## src/rtl/ph_pkg.sv

```systemverilog
// ph_pkg: shared types and constants for the ph shift-register link
package ph_pkg;
    typedef enum logic [1:0] {IDLE, SHIFT, DONE} ph_rx_state_t;
    localparam int PH_W = 4;
endpackage

```

## src/rtl/ph_rx.sv

```systemverilog
// ph_rx: serial-to-parallel receiver, W bits MSB-first framed by load, qualified by sft
//   clk, clr      clock, synchronous active-high reset
//   load          frame start strobe (restart with err when mid-frame)
//   sft, sin      bit strobe and serial data
//   qph, vld      last completed word, one-cycle update pulse
//   busy, err     frame in progress, sticky framing error
module ph_rx
    import ph_pkg::*;
#(
    parameter int W = PH_W
) (
    input  logic         clk,
    input  logic         clr,
    input  logic         load,
    input  logic         sft,
    input  logic         sin,
    output logic [W-1:0] qph,
    output logic         vld,
    output logic         busy,
    output logic         err
);
    localparam int CW = $clog2(W);
    localparam logic [CW-1:0] LAST = CW'(W - 1);
    ph_rx_state_t  state_q;
    logic [W-1:0]  sreg_q, qph_q, sreg_d;
    logic [CW-1:0] cnt_q;
    logic          err_q;
    assign sreg_d = {sreg_q[W-2:0], sin};
    always_ff @(posedge clk) begin
        if (clr) begin
            state_q <= IDLE;
            sreg_q  <= '0;
            cnt_q   <= '0;
            qph_q   <= '0;
            err_q   <= 1'b0;
        end else begin
            case (state_q)
                IDLE: if (load) begin
                    state_q <= SHIFT;
                    sreg_q  <= '0;
                    cnt_q   <= '0;
                end
                SHIFT: if (load) begin
                    // restart wins over a coincident strobe; that bit is dropped
                    sreg_q <= '0;
                    cnt_q  <= '0;
                    err_q  <= 1'b1;
                end else if (sft) begin
                    sreg_q <= sreg_d;
                    if (cnt_q == LAST) begin
                        qph_q   <= sreg_d;
                        cnt_q   <= '0;
                        state_q <= DONE;
                    end else begin
                        cnt_q <= cnt_q + CW'(1);
                    end
                end
                DONE: begin
                    state_q <= load ? SHIFT : IDLE;
                    if (load) begin
                        sreg_q <= '0;
                        cnt_q  <= '0;
                    end
                end
                default: state_q <= IDLE;
            endcase
        end
    end
    assign qph  = qph_q;
    assign vld  = state_q == DONE;
    assign busy = state_q == SHIFT;
    assign err  = err_q;
endmodule
```

## config.mk

```make
export PLATFORM = ihp-sg13g2
export DESIGN_NAME = ph_rx
export DESIGN_NICKNAME = d
export VERILOG_FILES = /design/src/rtl/ph_pkg.sv /design/src/rtl/ph_rx.sv
export SDC_FILE = /design/constraint.sdc
export NUM_CORES = 1
export LEC_CHECK = 0
export BUFFER_PORTS_ARGS = -buffer_cell sg13g2_buf_2
export CAP_MARGIN = 20
export CORE_AREA = 18 18 88 91
export CTS_BUF_LIST = sg13g2_buf_8
export CTS_CLUSTER_SIZE = 8
export DETAILED_ROUTE_END_ITERATION = 10
export DIE_AREA = 0 0 106 109
export MAX_ROUTING_LAYER = Metal4
export PLACE_DENSITY = 0.43
export SLEW_MARGIN = 20
export SYNTH_ARGS = -nofsm -noshare
export SYNTH_HDL_FRONTEND = slang
export SYNTH_SLANG_ARGS = --single-unit
```

## constraint.sdc

```tcl
create_clock -name clk -period 0.9 [get_ports clk]
set_input_delay 0.09 -clock clk [delete_from_list [all_inputs] [get_ports clk]]
set_output_delay 0.09 -clock clk [all_outputs]
set_load 0.03 [all_outputs]
```

After elaboration in Yosys (flattened, before gate mapping). Cells that the tools add are included. Widths: inputs -> output; s select.

Output and inout port bits: 7. Logic and storage cells: 38. Bits in latches: 0. Input port bits: 5. Memory bits (read-only): 0. Memories: 0. Register bits after elaboration: 12. Bits in writable memories: 0.

Mux-type cells: 15. Add/subtract/negate cells: 1. Shifts and indexed selects: 0. Div/mod/pow operators: 0. $mul: 0. Magnitude comparators: 0. Reductions and logical operators: 7. Equal/unequal tests: 9. Bitwise logic cells: 1.

Operator list (number): $mux 2 (8); $mux 3 (3); $reduce_and 4->1 (2); $ne 2x2->1 const B (3); $pmux 2 s3 (1); $pmux 3 s2 (1); $eq 2x2->1 const B (2); $ne 2x1->1 const B (2); $pmux 2 s2 (1); $ne 3x3->1 const B (1); $reduce_and 3->1 (1); $add 2x1->2 const B (1); $eq 2x1->1 const B (1); $logic_not 2->1 (1); $reduce_and 2->1 (1); $reduce_bool 2->1 (1); $reduce_or 2->1 (1); $mux 1 (1); $not 1->1 (1).

Logic depth before layout (Yosys ltp). Gate-level depths: netlist of run 1.

Word-level depth: 5. Gate-level depth with buffers: 5. Gate-level depth less buffers: 3.

Worst setup path after synthesis of run 1. No wires, ideal clock.

Path kind: register to register. Start point: reg state_q[1]. End point: reg qph_q[1], in the netlist qph[1]. Period minus slack after synthesis: 871 ps. Setup slack: 29 ps. Cell stages (with the launch flop): 6. Path buffers: 2. Data required time: 778 ps. Data arrival time: 749 ps. Path through: dfrbpq_1 > buf_8 > nor2_2 > and4_1 > buf_4 > mux2_1.

Cells in the longest elaborated chain, start to end: 2.

RTL lines: start: declaration (RTL line ph_rx.sv:24) `ph_rx_state_t state_q;`; start signal: assignment (RTL line ph_rx.sv:59) `state_q <= load ? SHIFT : IDLE;`; $eq 2x1->1 (RTL line ph_rx.sv:37) `case (state_q)`; $reduce_and 4->1 (no line); end signal: assignment (RTL line ph_rx.sv:51) `qph_q <= sreg_d;`; end: declaration (RTL line ph_rx.sv:25) `logic [W-1:0] sreg_q, qph_q, sreg_d;`.

Every way passes these cells. A chain may end at the register's enable or synchronous reset.

Worst setup path after layout of run 1.
Start point: reg state_q[0]. End point: reg qph_q[0], in the netlist qph[0].

The elaborated chain is that of the path after synthesis.

==> metrics.csv, run 1 <==
stage,metric,value,unit
clock_tree,worst_skew_pair.late_latency,0.13,ns
clock_tree,cts_buffer_depth,2,
finish,area_growth_syn_to_layout,23.0,%
power,power.total,1.19,mW
placement,dpl.cell_count,96,
die,coreArea,5000,sq um
placement,gp_congestion,0.555,
finish,layout_commonest_cell,sg13g2_buf_2,
power,power.share.sequential,61.7,%
power,combPwrFrac,5.6,%
power,internal_power,1.00,mW
worst_setup_path,endpoint_of_the_worst_register_to_register_path,qph[0],
timing,post-route-min-period,0.815,ns
timing,rsz0062_at_grt,false,
power,power.switching_fraction,15.8,%
drt,route.detailed.wl_per_inst,20.9,um
placement,placedInstanceArea,1370,sq um
global_routing,global_route.overflow_total,0,
drt,initialDrtViolationCount,32,
die,die-area,11600,sq um
drt,via_count,526,
power,net_switching_power,0.188,mW
synthesis,count_of_unique_library_cells_instantiated_by_yosys,18,
finish,final_core_utilization,28.9,%
synthesis,synth_seq_area_share,50.1,%
worst_setup_path,reg2reg_launch_point,state_q[0],
power,power_per_cell_area,823,nW/um^2
global_routing,grt_antenna_before_repair,0,
clock_tree,cts_buffers,3,
timing,report.final.slew_viol_count,0,
timing,setup_viol,0,
timing,timing_worst_slew_pin_value,0.181,ns
clock_tree,post-cts-setup-buffers,0,
finish,antenna_cells,0,
drt,postRouteWirelength,2.07,mm
die,fp.dieW,106,um
timing,clock.fmax,1.23,GHz
timing,drv_fanout,0,
timing,layout_setup_ws,0.0850,ns
die,effective_utilization_at_floorplan,23.5,%
finish,top_library_cells_by_usage_in_the_layout_fill_and_taps_aside,"sg13g2_buf_2 (14), sg13g2_nor2b_1 (13), sg13g2_dfrbpq_1 (12), sg13g2_tiehi (12)",
power,power.share.clock,32.7,%
die,die_h,109,um
timing,worst_clock_skew,0.00197,ns
worst_setup_path,worst_r2r_path_depth,3,
worst_hold_path,worstHoldPathCells,2,
clock_tree,cts.sink_count,12,
timing,fin_hold_ws,0.148,ns
worst_setup_path,worst_ep_arrival_time,0.82,ns
placement,post-place-ws,0.0327,ns
finish,drive_above_1_share,19.2,%
placement,buffer_ports.inserted,11,
drt,detail_route.drc_violations,0,
worst_hold_path,hold_path_startpoint,clr,
synthesis,ys_ff_latch,12,
power,total_leakage_power,225,nW
power,vdd_drop_max,3940,uV
clock_tree,clock_tree_from_tritoncts,built,
worst_setup_path,path_max_fanout,5,
drt,postRouteAntennaNets,0,
synthesis,avgSynthCellArea,17.3,sq um
finish,number_of_standard_cells_in_the_layout_taps_in_and_fillers_out,99,
finish,nets,106,
timing,period_share,90.6,%
timing,final_hold_viol_count,0,
placement,post-dp-hpwl,1.62,mm
synthesis,synth.cell_area,1170,sq um
worst_setup_path,criticalPathCategory,flip-flop to flip-flop,
worst_setup_path,regToRegSetupSlack,0.08,ns
worst_setup_path,cp_data_required_time,0.91,ns
finish,final_cell_area,1440,sq um
clock_tree,clk_root_buf,sg13g2_buf_8,
die,io_pins,12,
die,count_of_inserted_tapcells,0,
global_routing,wire_length_of_the_first_global_routing_pass,3.28,mm
drt,avgViaCountPerCell,5.31,
global_routing,first_global_vias,543,
drt,drt_pass1_iterations,3,
worst_setup_path,crit_path_start_kind,flip-flop,
clock_tree,path_clk_slew,0.03,ns
flow_run,max_cap_viol_count,0,
worst_hold_path,min_delay_worst_endpoint,err,
timing,setup_tns,0,ns
die,count_of_standard_cell_rows,19,
clock_tree,cts_hold_buffers,0,
global_routing,grt_usage,3.67,%
worst_setup_path,cp-end-kind,flip-flop,
timing,worst_slew_margin_rel,92.8,%
global_routing,grt_start_max_net_pins,9,
clock_tree,clock_tree.htree_level_count,1,
synthesis,synthCells,68,
worst_hold_path,hold_path_class,input port to flip-flop,
clock_tree,cts_repair_resize_count,0,
status,status,finished clean,
synthesis,synth-warning-count,1,
-- layout make-up --
cell class | instances | area, sq um
Inverter | 1 | 5.44
Fill cell | 354 | 3550
Multi-Input combinational cell | 49 | 508
Sequential cell | 12 | 588
Timing Repair Buffer | 22 | 185
Clock buffer | 3 | 70.8
Tie cell | 12 | 87.1
-- synthesized netlist by cell type --
| library cell | number | area, sq um |
|---|---|---|
| sg13g2_a21oi_1 | 8 | 72.6 |
| sg13g2_nand4_1 | 5 | 54.4 |
| sg13g2_and4_1 | 1 | 14.5 |
| sg13g2_buf_1 | 2 | 14.5 |
| sg13g2_nor2_1 | 1 | 7.26 |
| sg13g2_nand3b_1 | 1 | 12.7 |
| sg13g2_nand3_1 | 4 | 36.3 |
| sg13g2_a22oi_1 | 4 | 43.4 |
| sg13g2_and2_1 | 6 | 54.4 |
| sg13g2_mux2_1 | 4 | 72.6 |
| sg13g2_inv_1 | 1 | 5.44 |
| sg13g2_buf_4 | 2 | 29.0 |
| sg13g2_buf_8 | 1 | 23.6 |
| sg13g2_nor2_2 | 1 | 10.9 |
| sg13g2_tiehi | 1 | 7.26 |
| sg13g2_dfrbpq_1 | 12 | 588 |
| sg13g2_nor2b_1 | 13 | 118 |
| sg13g2_nor3_1 | 1 | 9.07 |
-- per-layer routing --
layer	wire [um]	global-route usage (%)	vias to the layer above	part of all wire, %
Metal3	852	3.97	2	41
Metal5	0	-	-	0
Metal4	5	0	0	0.24
Metal1	-	-	299	-
Metal2	1210	6.95	225	58
-- cell families after synthesis --
group                  Yosys count  share of synthesized area (%)
AOI/OAI and AO/OA               12                           9.88
DFF                             12                           50.1
and+or+nand+nor                 33                           27.1
muxes                            4                           6.18
other                            1                          0.618
buffers and inverters            6                           6.18
-- how the worst max path moves through the flow --
stage	start	end	slack, ns	cells after the start
CTS	state_q[0]	sreg_q[1]	0.02	5
finish	state_q[0]	qph[0]	0.08	3
global route	state_q[1]	qph[0]	0.01	3
floorplan	state_q[1]	qph[1]	0.03	5
detailed placement	state_q[0]	sreg_q[1]	0.03	5
global placement	state_q[0]	sreg_q[2]	0.03	5
-- power by group through the flow --
stage                     Combinational, mW  Sequential (mW)  Clock [mW]
after floorplan                      0.0348            0.744           0
after global placement               0.0666            0.740           0
after detailed placement             0.0649            0.740           0
after CTS                            0.0651            0.733       0.398
after global routing                 0.0749            0.733       0.421
final                                0.0666            0.734       0.389
-- worst max-delay path, stage by stage (launching register included) --
cell	delay, ns
sg13g2_dfrbpq_1	0.19
sg13g2_and2_1	0.10
sg13g2_and4_2	0.23
sg13g2_mux2_1	0.18
-- state kept, by name, summed over array words and instances, names as in the netlist --
name / count
cnt_q: 2
err: 1
qph: 4
sreg_q: 3
state_q: 2
Note: power is estimated with default switching activity, not from simulation.
==> run 2: changes to the inputs <==
--- a/config.mk
+++ b/config.mk
@@ -13,7 +13,7 @@
 export DETAILED_ROUTE_END_ITERATION = 10
 export DIE_AREA = 0 0 106 109
 export MAX_ROUTING_LAYER = Metal4
-export PLACE_DENSITY = 0.43
+export PLACE_DENSITY = 0.5
 export SLEW_MARGIN = 20
 export SYNTH_ARGS = -nofsm -noshare
 export SYNTH_HDL_FRONTEND = slang
==> metrics.csv, run 2 (synthesis results as in run 1) <==
stage,metric,value,unit,change
status,status,finished clean,,
drt,drt_pass1_iterations,3,,unchanged
worst_setup_path,crit_path_start_kind,flip-flop,,
timing,layout_setup_ws,0.0794,ns,-0.00554 ns
worst_setup_path,cp_data_required_time,0.91,ns,about the same
clock_tree,clk_root_buf,sg13g2_buf_8,,
finish,nets,107,,+0.94%
die,effective_utilization_at_floorplan,23.5,%,unchanged
drt,avgViaCountPerCell,5.43,,+2.2%
finish,area_growth_syn_to_layout,24.0,%,
drt,drt-metal2-wl,1.09,mm,-10%
drt,postRouteWirelength,1.98,mm,-4.1%
timing,worst_clock_skew,0.00128,ns,-0.000687 ns
timing,period_share,91.2,%,+0.62 points
finish,final_core_utilization,29.1,%,+0.22 points
timing,rsz0062_at_grt,false,,
global_routing,first_global_vias,589,,+8.5%
global_routing,global_route.overflow_total,0,,unchanged
finish,antenna_cells,0,,unchanged
clock_tree,cts_buffer_depth,2,,unchanged
placement,post-dp-hpwl,1.58,mm,-2.9%
worst_setup_path,critPathTopFamily,simple AND/OR/NAND/NOR gates,,
global_routing,most_crowded_layer_gr,Metal2,,
timing,drv_fanout,0,,unchanged
global_routing,grt_antenna_before_repair,0,,unchanged
placement,gp_congestion,0.564,,+1.5%
worst_hold_path,hold_path_class,input port to flip-flop,,
global_routing,metal2_demand_to_capacity_share_in_global_routing,6.50,%,-0.45 points
worst_setup_path,largest_stage_delay_on_the_critical_path,0.25,ns,+0.02 ns
worst_setup_path,critPathBufInv,0,,unchanged
timing,setup_tns,0,ns,unchanged
drt,total_length_of_routed_metal4_wires,3,um,-40%
power,total_leakage_power,224,nW,-0.45%
drt,via_count,543,,+3.2%
worst_setup_path,critical_path.cell_chain,and2_1 > and4_1 > mux2_1,,
worst_setup_path,criticalPathCategory,flip-flop to flip-flop,,
drt,metal3_wire_length,892,um,+4.7%
placement,post-place-ws,0.0212,ns,-0.0115 ns
clock_tree,path_clk_slew,0.03,ns,about the same
global_routing,use_metal4,0,%,unchanged
drt,initialDrtViolationCount,34,,+6.3%
timing,setup_viol,0,,unchanged
worst_setup_path,worst_ep_arrival_time,0.83,ns,about the same
finish,drive_above_1_share,18.0,%,-1.2 points
drt,detail_route.drc_violations,0,,unchanged
power,power_per_cell_area,808,nW/um^2,-1.8%
finish,top_library_cells_by_usage_in_the_layout_fill_and_taps_aside,"sg13g2_nor2b_1 (13), sg13g2_buf_2 (13), sg13g2_dfrbpq_1 (12), sg13g2_tiehi (12), sg13g2_buf_1 (9)",,
flow_run,max_cap_viol_count,0,,unchanged
worst_setup_path,cp-end-kind,flip-flop,,
drt,route.detailed.wl_per_inst,19.8,um,-5.1%
die,coreArea,5000,sq um,unchanged
clock_tree,clock_tree.htree_level_count,1,,unchanged
finish,largest_register_ff_count,4,,unchanged
power,vdd_drop_max,4290,uV,+9.0%
timing,report.final.slew_viol_count,0,,unchanged
die,count_of_inserted_tapcells,0,,unchanged
global_routing,grt_start_max_net_pins,8,,-1
worst_setup_path,path_max_fanout,5,,unchanged
clock_tree,cts.sink_count,12,,unchanged
die,fp.dieW,106,um,unchanged
finish,layout.filler_cells,358,,+1.1%
clock_tree,clock_tree_from_tritoncts,built,,
die,die_h,109,um,unchanged
timing,timing_worst_slew_pin_value,0.183,ns,+0.00197 ns
timing,worst_slew_margin_rel,92.7,%,about the same
timing,clock.fmax,1.22,GHz,-0.68%
global_routing,grt_usage,3.54,%,-0.12 points
clock_tree,cts_buffers,3,,unchanged
timing,final_hold_viol_count,0,,unchanged
clock_tree,worst_skew_pair.late_latency,0.13,ns,about the same
die,io_pins,12,,unchanged
placement,buffer_ports.inserted,11,,unchanged
finish,number_of_standard_cells_in_the_layout_taps_in_and_fillers_out,100,,+1.0%
drt,postRouteAntennaNets,0,,unchanged
clock_tree,post-cts-setup-buffers,0,,unchanged
global_routing,use_metal3,4.00,%,+0.032 points
placement,dpl.cell_count,97,,+1.0%
die,die-area,11600,sq um,unchanged
power,power.total,1.18,mW,-1.1%
global_routing,wire_length_of_the_first_global_routing_pass,3.28,mm,+0.21%
die,count_of_standard_cell_rows,19,,unchanged
timing,post-route-min-period,0.821,ns,+0.00554 ns
worst_setup_path,cp_slowest_cell,sg13g2_and4_1,,
[run 2: changes by cell type in the layout (fill, tap and decap cells not counted)]
cell           change
sg13g2_and4_2      -1
sg13g2_buf_1       +1
sg13g2_buf_4       +1
sg13g2_buf_2       -1
sg13g2_and4_1      +1
[run 2: metrics by stage]
stage | hold WS [ns] | instance area, sq um
floorplan | 0.184 | 1250
global placement | 0.275 | 1380
detailed placement | 0.277 | 1380
CTS | 0.156 | 1450
global route | 0.167 | 1460
finish | 0.157 | 1460
[run 2: cell type report]
type | instances | area [sq um] | area share, %
Inverter | 1 | 5.44 | 0.374
Multi-Input combinational cell | 49 | 506 | 34.8
Tie cell | 12 | 87.1 | 5.99
Timing Repair Buffer | 23 | 198 | 13.6
Clock buffer | 3 | 70.8 | 4.86
Sequential cell | 12 | 588 | 40.4
[run 2: worst register-to-register path, stage by stage (launching register included)]
cell and delay, ns:
sg13g2_dfrbpq_1 0.18, sg13g2_and2_1 0.09, sg13g2_and4_1 0.25, sg13g2_mux2_1 0.19
[run 2: report_power, final]
| part | switching, mW | internal (mW) |
|---|---|---|
| logic | 0.0444 | 0.0256 |
| clock network | 0.127 | 0.246 |
| registers | 0.00233 | 0.731 |
| total | 0.173 | 1.00 |
[run 2: timing repair]
| item | in CTS | in global routing |
|---|---|---|
| gates resized for setup | 0 | 3 |
| hold buffers | 0 | 0 |
| setup endpoints to repair | 0 | 5 |
[run 2: final timing paths]
check | end | slack [ns] | from | cells after the start
max | qph[2] | 0.08 | state_q[0] | 3
min | sreg_q[0] | 0.16 | sin | 3
max reg2reg | qph[2] | 0.08 | state_q[0] | 3
min reg2reg | err | 0.28 | err | 2
[run 2: per-layer routing]
layer	vias to the layer above	share of wire, %
Metal2	240	55
Metal5	-	0
Metal4	0	0.15
Metal3	2	45
Metal1	301	-
==> run 3: changes to the inputs <==
--- a/config.mk
+++ b/config.mk
@@ -7,13 +7,13 @@
 export LEC_CHECK = 0
 export BUFFER_PORTS_ARGS = -buffer_cell sg13g2_buf_2
 export CAP_MARGIN = 20
-export CORE_AREA = 18 18 88 91
+export CORE_AREA = 18 18 81 84
 export CTS_BUF_LIST = sg13g2_buf_8
 export CTS_CLUSTER_SIZE = 8
 export DETAILED_ROUTE_END_ITERATION = 10
-export DIE_AREA = 0 0 106 109
+export DIE_AREA = 0 0 99 102
 export MAX_ROUTING_LAYER = Metal4
-export PLACE_DENSITY = 0.5
+export PLACE_DENSITY = 0.58
 export SLEW_MARGIN = 20
 export SYNTH_ARGS = -nofsm -noshare
 export SYNTH_HDL_FRONTEND = slang
==> metrics.csv, run 3 (synthesis results as in run 1) <==
stage,metric,value,unit,change
status,status,finished clean,,
timing,final_hold_viol_count,0,,unchanged
flow_run,max_cap_viol_count,0,,unchanged
die,die-area,10100,sq um,-13%
timing,timing_worst_slew_pin_value,0.181,ns,-0.00163 ns
worst_setup_path,worst_ep_arrival_time,0.75,ns,-0.08 ns
global_routing,first_global_vias,522,,-11%
worst_setup_path,cp_data_required_time,0.81,ns,-0.10 ns
worst_setup_path,crit_path_start_kind,flip-flop,,
placement,post-dp-hpwl,1.52,mm,-3.4%
timing,setup_viol,0,,unchanged
finish,largest_register_ff_count,4,,unchanged
drt,via_count,537,,-1.1%
drt,route.detailed.wl_per_inst,19.5,um,-1.7%
power,total_leakage_power,164,nW,-27%
global_routing,grt_usage,4.02,%,+0.47 points
power,power_per_cell_area,814,nW/um^2,+0.71%
timing,drv_fanout,0,,unchanged
die,effective_utilization_at_floorplan,29.3,%,+5.8 points
timing,worst_slew_margin_rel,92.8,%,about the same
clock_tree,cts_buffers,3,,unchanged
worst_setup_path,critical_path.most_common_cell,sg13g2_buf_2,,
die,io_pins,12,,unchanged
timing,layout_setup_ws,0.0617,ns,-0.0177 ns
finish,final_cell_area,1440,sq um,-1.0%
finish,final_core_utilization,35.9,%,+6.8 points
timing,post-route-min-period,0.838,ns,+0.0177 ns
power,power.total,1.17,mW,-0.30%
power,vdd_drop_max,2960,uV,-31%
drt,detail_route.drc_violations,0,,unchanged
global_routing,global_route.overflow_total,0,,unchanged
clock_tree,clock_tree_from_tritoncts,built,,
die,count_of_standard_cell_rows,17,,-2
timing,report.final.slew_viol_count,0,,unchanged
placement,buffer_ports.inserted,11,,unchanged
clock_tree,path_clk_slew,0.03,ns,about the same
die,fp.dieW,99,um,-6.6%
drt,avgViaCountPerCell,5.42,,-0.11%
die,count_of_inserted_tapcells,0,,unchanged
clock_tree,post-cts-setup-buffers,0,,unchanged
finish,antenna_cells,0,,unchanged
die,die_h,102,um,-6.4%
worst_setup_path,path_max_fanout,8,,+3
timing,fin_hold_ws,0.146,ns,-0.0116 ns
clock_tree,worst_skew_pair.late_latency,0.13,ns,about the same
finish,area_growth_syn_to_layout,22.7,%,
worst_setup_path,cp-end-kind,primary output,,
worst_setup_path,critical_path.cell_chain,buf_1 > buf_2 > nor2b_1 > buf_2,,
finish,nets,106,,-0.93%
timing,rsz0062_at_grt,false,,
drt,drt_pass1_iterations,4,,+1
placement,placedInstanceArea,1370,sq um,-0.66%
finish,drive_above_1_share,17.2,%,-0.83 points
timing,worst_clock_skew,0.000715,ns,-0.000569 ns
finish,number_of_standard_cells_in_the_layout_taps_in_and_fillers_out,99,,-1.0%
placement,post-place-ws,0.0409,ns,+0.0197 ns
worst_setup_path,cp_slowest_cell,sg13g2_dfrbpq_1,,
timing,clock.fmax,1.19,GHz,-2.1%
placement,gp_congestion,0.555,,-1.6%
worst_setup_path,criticalPathCategory,flip-flop to primary output,,
die,coreArea,4010,sq um,-20%
drt,initialDrtViolationCount,28,,-18%
worst_hold_path,hold_path_class,input port to flip-flop,,
clock_tree,cts_buffer_depth,2,,unchanged
worst_setup_path,largest_stage_delay_on_the_critical_path,0.17,ns,-0.08 ns
timing,setup_tns,0,ns,unchanged
global_routing,grt_start_max_net_pins,9,,+1
placement,dpl.cell_count,96,,-1.0%
clock_tree,clock_tree.htree_level_count,1,,unchanged
timing,period_share,93.1,%,+2.0 points
clock_tree,cts.sink_count,12,,unchanged
drt,postRouteAntennaNets,0,,unchanged
drt,postRouteWirelength,1.93,mm,-2.7%
global_routing,grt_antenna_before_repair,0,,unchanged
clock_tree,clk_root_buf,sg13g2_buf_8,,
finish,top_library_cells_by_usage_in_the_layout_fill_and_taps_aside,"sg13g2_nor2b_1 (13), sg13g2_buf_2 (13), sg13g2_dfrbpq_1 (12), sg13g2_tiehi (12), sg13g2_buf_1 (9)",,
global_routing,wire_length_of_the_first_global_routing_pass,3.20,mm,-2.4%
[run 3: cell types whose count changed in the layout (fill, tap and decap cells not counted)]
cell,previous run,this run
sg13g2_buf_4,1,0
[run 3: final cells by class]
cell class	instances	area (sq um)
clock buffer	3	70.8
timing repair buffer	22	183
inverter	1	5.44
fill	275	2570
sequential	12	588
tie	12	87.1
multi-input combinational	49	506
[run 3: power by group]
part           total [mW]  switching (mW)  internal (mW)
sequential          0.733         0.00226          0.731
clock               0.373           0.128          0.246
combinational      0.0656          0.0430         0.0226
[run 3: per-layer routing]
metal	track usage, %	up-vias	share of wire, %	wire [um]
Metal5	-	-	0	0
Metal4	0	0	0.78	15
Metal3	4.16	9	43	823
Metal2	7.85	224	56	1090
Metal1	-	304	-	-
[run 3: path summary, 6_finish.rpt]
kind,startpoint,endpoint,slack (ns),cells after the start
max,state_q[0],vld,0.06,4
min,clr,err,0.15,2
max reg2reg,state_q[0],sreg_q[2],0.07,5
min reg2reg,err,err,0.28,2
[run 3: timing repair]
item                       in CTS  in global routing
hold buffers                    0                  0
gates resized for setup         0                  2
setup endpoints to repair       0                  5
[run 3: critical path: cells and delay by family, from the launching register on]
kind,cells,cell delay (ns)
buffers and inverters,3,0.38
DFF,1,0.17
and+or+nand+nor,1,0.07
